[config.mk]
export PLATFORM = ihp-sg13g2
export DESIGN_NAME = mult_seq_ctrl
export DESIGN_NICKNAME = d
export VERILOG_FILES = /design/src/rtl/mult_pkg.sv /design/src/rtl/mult_seq_ctrl_add32.sv /design/src/rtl/mult_seq_ctrl.sv
export SDC_FILE = /design/constraint.sdc
export NUM_CORES = 1
export LEC_CHECK = 0
export BUFFER_PORTS_ARGS = -buffer_cell sg13g2_buf_1
export CORE_ASPECT_RATIO = 1.4
export CORE_MARGIN = 24
export CORE_UTILIZATION = 65
export CTS_CLUSTER_SIZE = 4
export DETAILED_ROUTE_END_ITERATION = 10
export PLACE_DENSITY = 0.91
export SLEW_MARGIN = 20
export SYNTH_ARGS = -nofsm -noshare
export SYNTH_HDL_FRONTEND = slang
export SYNTH_SLANG_ARGS = --single-unit
[constraint.sdc]
create_clock -name clk -period 3.9 [get_ports clk]
set_input_delay 0.195 -clock clk [delete_from_list [all_inputs] [get_ports clk]]
set_output_delay 0.195 -clock clk [all_outputs]
set_load 0.01 [all_outputs]
[src/rtl/mult_pkg.sv]
// Shared types and constants for the sequential 32x32 multiplier.
// The accumulate states exist only when MULT_ACCUM_EN is defined.
package mult_pkg;

  localparam int MULT_W     = 32;
  localparam int MULT_ITERS = 32;

  localparam logic [1:0] ADD_SEL_RUN = 2'd0;
  localparam logic [1:0] ADD_SEL_NEG = 2'd1;
  localparam logic [1:0] ADD_SEL_ACC = 2'd2;

  typedef enum logic [2:0] {
    S_IDLE,
    S_RUN,
    S_NEG_LO,
    S_NEG_HI,
`ifdef MULT_ACCUM_EN
    S_ACC_LO,
    S_ACC_HI,
`endif
    S_DONE
  } mult_state_e;

  // Two's-complement magnitude; 0x8000_0000 maps onto itself, which is the
  // correct unsigned magnitude of -2^31.
  function automatic logic [MULT_W-1:0] mag(input logic [MULT_W-1:0] v,
                                           input logic             sgn);
    return (sgn && v[MULT_W-1]) ? (~v + 1'b1) : v;
  endfunction

endpackage

[src/rtl/mult_seq_ctrl_add32.sv]
// 32-bit adder with carry-in/carry-out; the single arithmetic resource
// shared by every phase of the multiplier sequence.
module add32_cin (
  input  logic [31:0] a,
  input  logic [31:0] b,
  input  logic        cin,
  output logic [31:0] sum,
  output logic        cout
);

  assign {cout, sum} = {1'b0, a} + {1'b0, b} + {32'b0, cin};

endmodule

[src/rtl/mult_seq_ctrl.sv]
// Radix-2 shift-add 32x32->64 multiplier sequencer with optional sign fix-up
// and HI/LO accumulate (accumulate built only when MULT_ACCUM_EN is defined).
module mult_seq_ctrl
  import mult_pkg::*;
#(
  parameter int W     = MULT_W,
  parameter int CNT_W = 5
) (
  input  logic         clk,
  input  logic         rst_n,
  input  logic         start,
  input  logic         is_signed,
  input  logic [W-1:0] a,
  input  logic [W-1:0] b,
`ifdef MULT_ACCUM_EN
  input  logic         acc_en,
`endif
  output logic         busy,
  output logic         done,
  output logic [W-1:0] hi,
  output logic [W-1:0] lo
);

  mult_state_e      state_q, state_d;
  logic [CNT_W-1:0] cnt_q, cnt_d;
  logic [W-1:0]     mcand_q, mcand_d;
  logic [W-1:0]     p_hi_q, p_hi_d;
  logic [W-1:0]     lo_w_q, lo_w_d;
  logic             neg_q, neg_d;
  logic             c_q, c_d;
  logic [W-1:0]     hi_q, hi_d;
  logic [W-1:0]     lo_q, lo_d;
`ifdef MULT_ACCUM_EN
  logic             acc_q, acc_d;
`endif

  logic [1:0]   add_sel;
  logic         lo_half;
  logic [W-1:0] add_a, add_b, add_sum;
  logic         add_cin, add_cout;
  mult_state_e  after_neg;

  add32_cin u_add (
    .a    (add_a),
    .b    (add_b),
    .cin  (add_cin),
    .sum  (add_sum),
    .cout (add_cout)
  );

  // Operand routing depends on state only; lo_half picks the word being fixed up.
  always_comb begin
    add_sel = ADD_SEL_ACC;
    lo_half = 1'b0;
    case (state_q)
      S_RUN:    add_sel = ADD_SEL_RUN;
      S_NEG_LO: begin add_sel = ADD_SEL_NEG; lo_half = 1'b1; end
      S_NEG_HI: add_sel = ADD_SEL_NEG;
`ifdef MULT_ACCUM_EN
      S_ACC_LO: lo_half = 1'b1;
`endif
      default:  add_sel = ADD_SEL_ACC;
    endcase
  end

  always_comb begin
    add_a   = '0;
    add_b   = '0;
    add_cin = 1'b0;
    case (add_sel)
      ADD_SEL_RUN: begin
        add_a = p_hi_q;
        add_b = lo_w_q[0] ? mcand_q : '0;
      end
      ADD_SEL_NEG: begin
        add_a   = lo_half ? ~lo_w_q : ~p_hi_q;
        add_cin = lo_half ? 1'b1 : c_q;
      end
      ADD_SEL_ACC: begin
        add_a   = lo_half ? lo_w_q : p_hi_q;
        add_b   = lo_half ? lo_q : hi_q;
        add_cin = lo_half ? 1'b0 : c_q;
      end
      default: begin
        add_a = '0;
      end
    endcase
  end

`ifdef MULT_ACCUM_EN
  assign after_neg = acc_q ? S_ACC_LO : S_DONE;
`else
  assign after_neg = S_DONE;
`endif

  always_comb begin
    state_d = state_q;
    cnt_d   = cnt_q;
    mcand_d = mcand_q;
    p_hi_d  = p_hi_q;
    lo_w_d  = lo_w_q;
    neg_d   = neg_q;
    c_d     = c_q;
    hi_d    = hi_q;
    lo_d    = lo_q;
`ifdef MULT_ACCUM_EN
    acc_d   = acc_q;
`endif
    case (state_q)
      S_IDLE: begin
        if (start) begin
          state_d = S_RUN;
          mcand_d = mag(a, is_signed);
          lo_w_d  = mag(b, is_signed);
          p_hi_d  = '0;
          neg_d   = is_signed & (a[W-1] ^ b[W-1]);
          cnt_d   = '0;
`ifdef MULT_ACCUM_EN
          acc_d   = acc_en;
`endif
        end
      end
      S_RUN: begin
        // Carry-out becomes the new MSB as the 64-bit partial product shifts right.
        p_hi_d = {add_cout, add_sum[W-1:1]};
        lo_w_d = {add_sum[0], lo_w_q[W-1:1]};
        cnt_d  = cnt_q + 1'b1;
        if (cnt_q == CNT_W'(MULT_ITERS - 1))
          state_d = neg_q ? S_NEG_LO : after_neg;
      end
      S_NEG_LO: begin
        lo_w_d  = add_sum;
        c_d     = add_cout;
        state_d = S_NEG_HI;
      end
      S_NEG_HI: begin
        p_hi_d  = add_sum;
        state_d = after_neg;
      end
`ifdef MULT_ACCUM_EN
      S_ACC_LO: begin
        lo_w_d  = add_sum;
        c_d     = add_cout;
        state_d = S_ACC_HI;
      end
      S_ACC_HI: begin
        p_hi_d  = add_sum;
        state_d = S_DONE;
      end
`endif
      S_DONE:  state_d = S_IDLE;
      default: state_d = S_IDLE;
    endcase
    // Result registers load on entry to DONE so hi/lo are valid alongside done.
    if (state_d == S_DONE) begin
      hi_d = p_hi_d;
      lo_d = lo_w_d;
    end
  end

  always_ff @(posedge clk) begin
    if (!rst_n) begin
      state_q <= S_IDLE;
      cnt_q   <= '0;
      mcand_q <= '0;
      p_hi_q  <= '0;
      lo_w_q  <= '0;
      neg_q   <= 1'b0;
      c_q     <= 1'b0;
      hi_q    <= '0;
      lo_q    <= '0;
`ifdef MULT_ACCUM_EN
      acc_q   <= 1'b0;
`endif
    end else begin
      state_q <= state_d;
      cnt_q   <= cnt_d;
      mcand_q <= mcand_d;
      p_hi_q  <= p_hi_d;
      lo_w_q  <= lo_w_d;
      neg_q   <= neg_d;
      c_q     <= c_d;
      hi_q    <= hi_d;
      lo_q    <= lo_d;
`ifdef MULT_ACCUM_EN
      acc_q   <= acc_d;
`endif
    end
  end

  assign busy = (state_q != S_IDLE);
  assign done = (state_q == S_DONE);
  assign hi   = hi_q;
  assign lo   = lo_q;

endmodule

==> summary.md, run 1 <==
| Metric | Value |
|---|---|
| Slew HR | 81.51% |
| Crit path max fanout | 8 |
| Status | complete, but fails checks |
| Switching pwr | a little under 0.9 mW |
| Max_cap viols | 0 |
| Drt total wl | 61570 um |
| I/O pin cnt | 134 |
| WP data arrival | between 3 and 4 ns |
| Via/cell ratio | 6.889 |
| Vias in the first global route | 13160 |
| Placed cells | 2004 |
| Total Power | 4.647 mW |
| Metal2 wire length | between 20000 and 30000 um |
| F_max | about 300 MHz |
| Cell Area, Synth | between 0.02 and 0.025 sq mm |
| Setup slack, reg-to-reg | 0.59 ns |
| CP required | 4.14 ns |
| Area Overhead vs Synth | 11.39% |
| Seq/Total Area, Yosys | 34.61% |
| Synth area leaders | dfrbpq_1 (35%), nor2_1 (7.6%), o21ai_1 (6.6%), a21oi_1 (6.6%), xnor2_1 (4.9%) |
| Clock tree buffer depth | 3 |
| CTS tree | built |
| Comb pwr share | under 10% |
| DR vias | 14210 |
| Core area | between 0.03 and 0.04 sq mm |
| Metal4 routed WL | between 9000 and 10000 um |
| # setup viols final | 0 |
| Metal3 WL | approximately 24000 um |
| Hold Crit Class | in -> reg |
| Fin Setup TNS | 0 ns |
| First-pass GRT wire length | 93140 um |
| Iter 0 DRT Violations | roughly 1600 |
| R2R Path End | hi[19]$_SDFFE_PN0P_ |
| Grt ovf | 0 |
| Pint | 3.778 mW |
| Total track usage | 13.85% |
| Initial Utilization | 66.50% |
| FF+latch count, synth | 170 |
| CP Class | reg -> reg |
| FF-to-FF Start | state_q[2]$_SDFF_PN0_ |
| Layout Skew | around 0.009 ns |
| Die Span X | 210.6 um |
| Yosys top cell area share | around 35% |
| Hold Path Stages | 3 |
| Failing checks | max-fanout violations |
| Final Cycle Share | 84.87% |
| Most frequent cells after synthesis | nor2_1 (252), o21ai_1 (176), a21oi_1 (175) |
| Post-DRT Antenna Nets | 0 |
| Layout Cells excl Fill | between 2000 and 2500 |
| CTS Hold Buffers Added | 0 |
| Pin count of the biggest net entering global routing | 17 |
| Yosys warnings | 1 |
| Post-Syn Instances | 1780 |
| Final Hold Vio Count | 0 |
| TritonRoute pass-1 iters | 5 |
| Synth area leader | dfrbpq_1 |
| Crit path cell chain | buf_1, nor2_2, buf_1, nand3_1, nand2_1, xor2_1, nand4_1, or4_1, a221oi_1, o21ai_1, a221oi_1, xnor2_1, a221oi_1, a21oi_1 |
| # DRC | 0 |
| Fill cells | 1634 |
| RSZ-0062 raised after global routing | false |
| Worst r2r path cells | 14 |
| Sink Count | 170 |
| Root buffer cell | buf_8 |
| Switching share of power | 18.68% |
| Setup crit start | state_q[2]$_SDFF_PN0_ |
| Chip Height | ~280 um |
| Max-fanout violation count | 1 |
| Slowest Stage Delay on Critical Path | 0.32 ns |
| Share of layout cells above drive strength 1 | 2.908% |
| Worst vdd ir | 0.005933 V |
| Post CTS Setup Buffer Count | 0 |
| Port Buffer Count | 133 |
| FP Rows | 59 |
| Die area | between 0.05 and 0.06 sq mm |
| PD cells | 173.4 mW/mm^2 |
| CTS resizes | 0 |
| Register Area | 0.008328 sq mm |
| RD Place Congestion | 0.5682 |
| Hold endpoint | cnt_q[0]$_SDFFE_PN0P_ |
| Clock latency on the worst-skew pair | 0.38 ns |
| Register share of total power | between 50% and 60% |
| Multi-input gate area | 0.01336 sq mm |
| N_taps | 0 |
| CP most frequent cell | a221oi_1 |
| Clock power share | a little under 40% |
| Most frequent cell after synthesis | nor2_1 |
| H-tree depth | 5 |
| CTS buffer count | 49 |
| Initial antenna violation count | 0 |
| Crit start category | register |
| Nets | 2123 |
| Clock transition at the registers of the reported paths | 0.03 ns |
| Tightest Pin Transition | 0.4635 ns |
| Period minus WS final | 3.310 ns |
| CP endpoint kind | register |
| HPWL Detailed | 49320 um |
| Routed len/inst | 29.84 um |
| Main synth FF type | dfrbpq_1 |
| Synth unique cells | 36 |
| Count of final max-slew check failures | 0 |
| Worst Min Path Start | rst_n |
| Avg Cell Area, Syn | 13.52 sq um |
| CP max stage cell | or4_1 |
| Pleak | 738.6 nW |
| # diodes | 0 |
==> critical path, delay by kind of cell, from the launching register on <==
kind / cells / cell delay, ns
AOI/OAI and AO/OA: 5 / 1.08
xor gates and xnor gates: 2 / 0.43
buffers and inverters: 2 / 0.34
DFF: 1 / 0.18
and+or+nand+nor: 5 / 1.16
==> through the flow <==
stage	util (%)	instance area, sq um	hold WS (ns)	setup WS [ns]
CTS	74.07	26800	0.03839	0.6813
global placement	69.77	25240	0.2839	0.8782
floorplan	-	25290	0.2778	1.368
global route	74.07	26800	0.03952	0.3359
detailed placement	69.77	25240	0.2980	0.7333
finish	74.07	26800	0.06549	0.5901
==> power groups by stage <==
stage | logic [mW] | clock network [mW] | registers [mW]
final | 0.350 | 1.82 | 2.47
after global routing | 0.384 | 1.90 | 2.48
after CTS | 0.339 | 1.82 | 2.47
after detailed placement | 0.335 | 0 | 2.49
after global placement | 0.325 | 0 | 2.49
after floorplan | 0.252 | 0 | 2.47
==> cell usage in the layout, fill, tap and decap left out, types with 9 or more instances in the layout <==
cell	n
nor2_1	252
nand2b_1	22
or4_1	9
buf_8	33
inv_1	89
buf_1	260
and2_1	57
nand3_1	53
nor3_1	60
and3_1	23
a21o_1	25
nand3b_1	11
buf_16	16
mux2_1	59
a221oi_1	62
or2_1	18
dfrbpq_1	170
xnor2_1	81
xor2_1	37
tiehi	170
nand2_1	118
o21ai_1	176
a22oi_1	43
a21oi_1	175
==> registers in the layout, indices dropped and copies added (netlist names) <==
signal,cells
lo,32
state_q,3
mcand_q,32
lo_w_q,32
c_q,1
p_hi_q,32
cnt_q,5
hi,32
neg_q,1
==> worst max path at each step <==
stage	end	slack [ns]	depth (start not counted)
global route	hi[19]$_SDFFE_PN0P_	0.34	14
floorplan	hi[19]$_SDFFE_PN0P_	1.37	18
CTS	hi[19]$_SDFFE_PN0P_	0.68	14
detailed placement	hi[19]$_SDFFE_PN0P_	0.73	14
global placement	hi[26]$_SDFFE_PN0P_	0.88	15
finish	hi[19]$_SDFFE_PN0P_	0.59	14
==> layer usage <==
metal / vias to the layer above / part of all wire (%) / GRT usage (%)
Metal5: - / 0.12 / 0
Metal4: 13 / 15 / 3.016
Metal3: 1164 / 39 / 18.77
Metal2: 6449 / 46 / 35.81
Metal1: 6585 / - / -
==> cell type report <==
cell class | count | area share, %
Tie cell | 170 | 4.603
Clock inverter | 10 | 0.2031
Clock buffer | 49 | 5.612
Inverter | 79 | 1.604
Timing Repair Buffer | 260 | 7.040
Sequential cell | 170 | 31.07
Multi-Input combinational cell | 1325 | 49.86
==> logic make-up (layout without fill, tap and decap cells) <==
kind of cell	count (synthesis)	in the layout	synth area share (%)
simple gates	666	666	23.66
compound gates	481	481	20.23
xor+xnor	118	118	7.119
other cells	1	170	0.03016
mux	60	60	4.532
buf+inv	284	398	9.818
flops	170	170	34.61
(Power assumes the default switching activity.)
==> run 2: changes to the inputs <==
Settings changed: CORE_UTILIZATION 65 to 61, PLACE_DENSITY 0.91 to 0.87.
Clock period 3.9 ns to 3.29 ns, I/O delays scaled along.
==> summary.md, run 2 (synthesis gave the netlist of run 1 again) <==
| Metric | Value |
|---|---|
| Status | complete, but fails checks |
| Failing checks | max-fanout violations |
| Root buffer cell | buf_8 |
| RD Place Congestion | 0.5456 (-4.0%) |
| Slew HR | 79.53% (-2.0 points) |
| Switching pwr | 1.028 mW (+18%) |
| PD cells | 204.3 mW/mm^2 (+18%) |
| Fill cells | 1948 (+19%) |
| Count of final max-slew check failures | 0 (unchanged) |
| Switching share of power | 18.65% (-0.028 points) |
| Clock tree buffer depth | 3 (unchanged) |
| Share of layout cells above drive strength 1 | 3.226% (+0.32 points) |
| Fin Setup TNS | 0 ns (unchanged) |
| Total track usage | 13.20% (-0.65 points) |
| # DRC | 0 (unchanged) |
| HPWL Detailed | 49960 um (+1.3%) |
| Hold Path Stages | 3 (unchanged) |
| Final Hold Vio Count | 0 (unchanged) |
| Top routing layer used | Metal5 |
| Chip Height | 283 um (+2.7%) |
| # diodes | 0 (unchanged) |
| Initial antenna violation count | 0 (unchanged) |
| Iter 0 DRT Violations | 1359 (-15%) |
| Layout Skew | 0.01283 ns (+0.003760 ns) |
| RSZ-0062 raised after global routing | false |
| Crit start category | register |
| Register share of total power | 53.2% (about the same) |
| Vias in the first global route | 12740 (-3.2%) |
| Final Cycle Share | 92.76% (+7.9 points) |
| Die Span X | 215.9 um (+2.5%) |
| First-pass GRT wire length | 91840 um (-1.4%) |
| Clock power share | 39.2% (about the same) |
| CTS tree | built |
| F_max | 327.7 MHz (+8.5%) |
| Metal2 wire length | 30010 um (+5.6%) |
| Pint | 4.483 mW (+19%) |
| Layout Cells excl Fill | 2077 (+0.68%) |
| Multi-input gate area | 0.01337 sq mm (about the same) |
| CP required | 3.54 ns (-0.60 ns) |
| Via/cell ratio | 6.750 (-2.0%) |
| Pin count of the biggest net entering global routing | 17 (unchanged) |
| Metal4 routed WL | 8743 um (-4.0%) |
| Grt ovf | 0 (unchanged) |
| Metal3 WL | 22350 um (-6.8%) |
| N_taps | 0 (unchanged) |
| CP Class | reg -> reg |
| Routed len/inst | 29.47 um (-1.3%) |
| Clock transition at the registers of the reported paths | 0.03 ns (about the same) |
| H-tree depth | 5 (unchanged) |
| Area Overhead vs Synth | 12.12% |
| Crit path max fanout | 8 (unchanged) |
| Sink Count | 170 (unchanged) |
| Max_cap viols | 0 (unchanged) |
| CTS buffer count | 49 (unchanged) |
| Post-DRT Antenna Nets | 0 (unchanged) |
| Nets | 2137 (+0.66%) |
| Tightest Pin Transition | 0.5133 ns (+0.04977 ns) |
| Comb pwr share | 7.6% (about the same) |
| Die area | 0.06109 sq mm (+5.2%) |
| TritonRoute pass-1 iters | 5 (unchanged) |
| Hold Crit Class | in -> reg |
| CP endpoint kind | register |
| Max-fanout violation count | 1 (unchanged) |
| Pleak | 858.6 nW (+16%) |
| I/O pin cnt | 134 (unchanged) |
| Register Area | 0.008328 sq mm (unchanged) |
| Clock latency on the worst-skew pair | 0.38 ns (about the same) |
| Period minus WS final | 3.052 ns (-0.2581 ns) |
| DR vias | 14020 (-1.3%) |
| Worst vdd ir | 0.005721 V (-3.6%) |
| Commonest cells after routing, fill and taps aside | buf_1 (263), nor2_1 (252), o21ai_1 (176) |
| Port Buffer Count | 133 (unchanged) |
| WP data arrival | 3.30 ns (-0.25 ns) |
| Placed cells | 2011 (+0.35%) |
| Worst r2r path cells | 15 (+1) |
| Drt total wl | 61210 um (-0.58%) |
| Commonest non-fill, non-tap cell in the layout | buf_1 |
| FP Rows | 61 (+3.4%) |
| Initial Utilization | 62.30% (-4.2 points) |
| # setup viols final | 0 (unchanged) |
| Core area | 0.03863 sq mm (+6.8%) |
[run 2: path summary, 6_finish.rpt]
path | start | endpoint | slack (ns)
max reg2reg | state_q[0]$_SDFF_PN0_ | hi[26]$_SDFFE_PN0P_ | 0.24
min reg2reg | lo[7]$_SDFFE_PN0P_ | lo[7]$_SDFFE_PN0P_ | 0.30
min | a[30] | mcand_q[30]$_SDFFE_PN0P_ | 0.03
max | state_q[0]$_SDFF_PN0_ | hi[26]$_SDFFE_PN0P_ | 0.24
[run 2: per-stage QoR]
step / cell area, sq um / utilization [%] / total power [mW] / hold slack, ns / setup WS, ns
floorplan: 25290 / - / 3.228 / 0.2778 / 0.7576
CTS: 26960 / 69.79 / 5.505 / 0.003552 / 0.1847
finish: 26980 / 69.84 / 5.512 / 0.03185 / 0.2381
detailed placement: 25320 / 65.54 / 3.353 / 0.2895 / 0.2265
global route: 26980 / 69.84 / 5.664 / 0.002771 / 0.04862
global placement: 25320 / 65.54 / 3.341 / 0.2867 / 0.3338
[run 2: area by class of cell]
type	instances	area share [%]
Multi-Input combinational cell	1325	49.55
Sequential cell	170	30.87
Timing Repair Buffer	274	7.633
Clock buffer	49	5.575
Tie cell	170	4.573
Inverter	79	1.594
Clock inverter	10	0.2018
[run 2: timing repair]
action                                 CTS  global route
setup endpoints to repair                0             8
resized for setup                        0             2
setup buffers                            0             2
hold buffers                             5             0
endpoints found under the hold margin    5             0
[run 2: critical path: stages, from the launching register on]
cell and delay [ns]:
dfrbpq_1 0.24, buf_1 0.22, buf_1 0.27, buf_2 0.21, mux2_1 0.19, mux2_1 0.16
nand3b_1 0.14, a22oi_1 0.14, and4_1 0.19, o21ai_1 0.09, a21o_1 0.18, and3_1 0.16
o21ai_1 0.19, xor2_1 0.19, a221oi_1 0.24, a21oi_1 0.10
[run 2: power groups by stage]
stage          combinational, mW  sequential, mW  clock [mW]
4_1_cts                    0.405            2.93        2.17
5_1_grt                    0.459            2.94        2.27
6_report                   0.417            2.93        2.16
3_3_place_gp               0.388            2.95           0
3_5_place_dp               0.398            2.96           0
2_1_floorplan              0.298            2.93           0
[run 2: metal layers]
metal   vias to the layer above  GRT usage [%]
Metal5                        -              0
Metal2                     6329          35.37
Metal1                     6625              -
Metal4                       24          2.731
Metal3                     1042          16.80
==> run 3: changes to the inputs <==
Settings changed: BUFFER_PORTS_ARGS -buffer_cell sg13g2_buf_1 to -buffer_cell sg13g2_buf_2, GPL_TIMING_DRIVEN set to 0.
==> summary.md, run 3 (synthesis gave the netlist of run 1 again) <==
| Metric | Value |
|---|---|
| FP Rows | 61 (unchanged) |
| Final Hold Vio Count | 0 (unchanged) |
| Placed instance area | 0.02703 sq mm (+6.8%) |
| # setup viols final | 0 (unchanged) |
| Setup crit start | state_q[0]$_SDFF_PN0_ |
| Slew HR | 83.73% (+4.2 points) |
| Setup slack, reg-to-reg | 0.04 ns (-0.20 ns) |
| HPWL Detailed | 59720 um (+20%) |
| Drt total wl | 74030 um (+21%) |
| Final Cycle Share | 98.83% (+6.1 points) |
| Die Span X | 215.9 um (unchanged) |
| Nets | 2304 (+7.8%) |
| Area Overhead vs Synth | 20.62% |
| R2R Path End | hi[27]$_SDFFE_PN0P_ |
| Max-fanout violation count | 1 (unchanged) |
| Root buffer cell | buf_8 |
| Total track usage | 15.85% (+2.7 points) |
| Worst r2r path cells | 23 (+8) |
| Hold Crit Class | in -> reg |
| Status | complete, but fails checks |
| Pin count of the biggest net entering global routing | 17 (unchanged) |
| TritonRoute pass-1 iters | 5 (unchanged) |
| Initial antenna violation count | 0 (unchanged) |
| Crit path max fanout | 8 (unchanged) |
| # DRC | 0 (unchanged) |
| Port Buffer Count | 117 (-12%) |
| Clock latency on the worst-skew pair | 0.38 ns (about the same) |
| H-tree depth | 5 (unchanged) |
| CTS buffer count | 49 (unchanged) |
| Setup crit end | hi[27]$_SDFFE_PN0P_ |
| Pleak | 778.6 nW (-9.3%) |
| Crit start category | register |
| CP endpoint kind | register |
| Clock transition at the registers of the reported paths | 0.03 ns (about the same) |
| CP required | 3.54 ns (about the same) |
| Vias in the first global route | 14130 (+11%) |
| I/O pin cnt | 134 (unchanged) |
| CP Class | reg -> reg |
| Clock tree buffer depth | 3 (unchanged) |
| FF-to-FF Start | state_q[0]$_SDFF_PN0_ |
| # diodes | 0 (unchanged) |
| DR vias | 15310 (+9.2%) |
| First-pass GRT wire length | 106900 um (+16%) |
| WP data arrival | 3.50 ns (+0.20 ns) |
| Period minus WS final | 3.251 ns (+0.1996 ns) |
| Commonest cells after routing, fill and taps aside | nor2_1 (252), buf_1 (225), o21ai_1 (176) |
| Final Cell Area | 0.02903 sq mm (+7.6%) |
| Placed cells | 2159 (+7.4%) |
| RD Place Congestion | 0.5698 (+4.4%) |
| Grt ovf | 0 (unchanged) |
| Layout Skew | 0.01079 ns (-0.002033 ns) |
| Chip Height | 283 um (unchanged) |
| Share of layout cells above drive strength 1 | 12.66% (+9.4 points) |
| F_max | 307.6 MHz (-6.1%) |
| N_taps | 0 (unchanged) |
| Failing checks | max-fanout violations |
| Post-layout util | 75.14% (+5.3 points) |
| Worst vdd ir | 0.002367 V (-59%) |
| Routed len/inst | 32.99 um (+12%) |
| Iter 0 DRT Violations | 1854 (+36%) |
| Tightest Pin Transition | 0.4080 ns (-0.1053 ns) |
| Via/cell ratio | 6.821 (+1.1%) |
| Layout Cells excl Fill | 2244 (+8.0%) |
| Core area | 0.03863 sq mm (unchanged) |
| Die area | 0.06109 sq mm (unchanged) |
| CTS tree | built |
| Commonest non-fill, non-tap cell in the layout | nor2_1 |
| Post-DRT Antenna Nets | 0 (unchanged) |
| Count of final max-slew check failures | 0 (unchanged) |
| Initial Utilization | 62.30% (unchanged) |
| Sink Count | 170 (unchanged) |
| Max_cap viols | 0 (unchanged) |
| Worst Min Path Start | a[30] |
| PD cells | 194.0 mW/mm^2 (-5.0%) |
## run 3: power breakdown
part	switching, mW	internal, mW
logic	0.327	0.184
clock network	0.734	1.45
registers	0.0458	2.89
## run 3: timing repair
| item | CTS | global route |
|---|---|---|
| hold endpoints to repair | 1 | 0 |
| gates resized for setup | 28 | 34 |
| setup endpoints to repair | 114 | 63 |
| hold buffers | 1 | 0 |
| cloned | 0 | 0 |
| setup buffers | 17 | 11 |
| pin swaps | 15 | 21 |
## run 3: metal layers
metal	global-route usage, %	wire length (um)
Metal2	38.10	31980
Metal3	21.83	28330
Metal4	5.604	13320
Metal5	0	394
## run 3: critical path, cell delays in order, from the launching register on
cell and delay, ns:
dfrbpq_2 0.21, buf_16 0.08, buf_8 0.09, buf_16 0.08
buf_4 0.12, buf_4 0.12, buf_8 0.10, buf_8 0.09
buf_4 0.13, mux2_1 0.17, mux2_2 0.16, nand3b_1 0.15
nand2_2 0.09, nand4_1 0.20, or4_1 0.28, a221oi_1 0.10
buf_2 0.13, a221oi_1 0.05, buf_2 0.12, o21ai_1 0.12
xor2_1 0.19, a221oi_1 0.12, buf_2 0.12, a21oi_1 0.08
## run 3: worst min path at each step
stage,to,slack (ns),cells past startpoint
floorplan,mcand_q[0]$_SDFFE_PN0P_,0.28,2
global placement,lo[7]$_SDFFE_PN0P_,0.29,2
detailed placement,lo[28]$_SDFFE_PN0P_,0.30,2
CTS,mcand_q[30]$_SDFFE_PN0P_,0.004,3
global route,mcand_q[21]$_SDFFE_PN0P_,0.002,3
finish,mcand_q[30]$_SDFFE_PN0P_,0.02,3
## run 3: area by class of cell
class,count,area (sq um)
plain buffers,202,1916
clock buffers,49,1504
clock inverters,10,54.43
fillers,1815,9602
inverters,79,431.8
multi-input cells,1325,13390
flip-flops and latches,170,8330
tie cells,170,1234
repair buffers,239,2163
## run 3: per-stage QoR
stage               setup WS (ns)  TNS [ns]  power (mW)  hold slack, ns
finish                    0.03855         0       5.631         0.02239
global route              -0.1060   -0.4207       5.752        0.002495
CTS                      0.002615         0       5.584        0.003773
detailed placement         -1.176    -76.42       3.429          0.2981
global placement           0.2575         0       3.385          0.2890
floorplan                  0.7576         0       3.228          0.2778
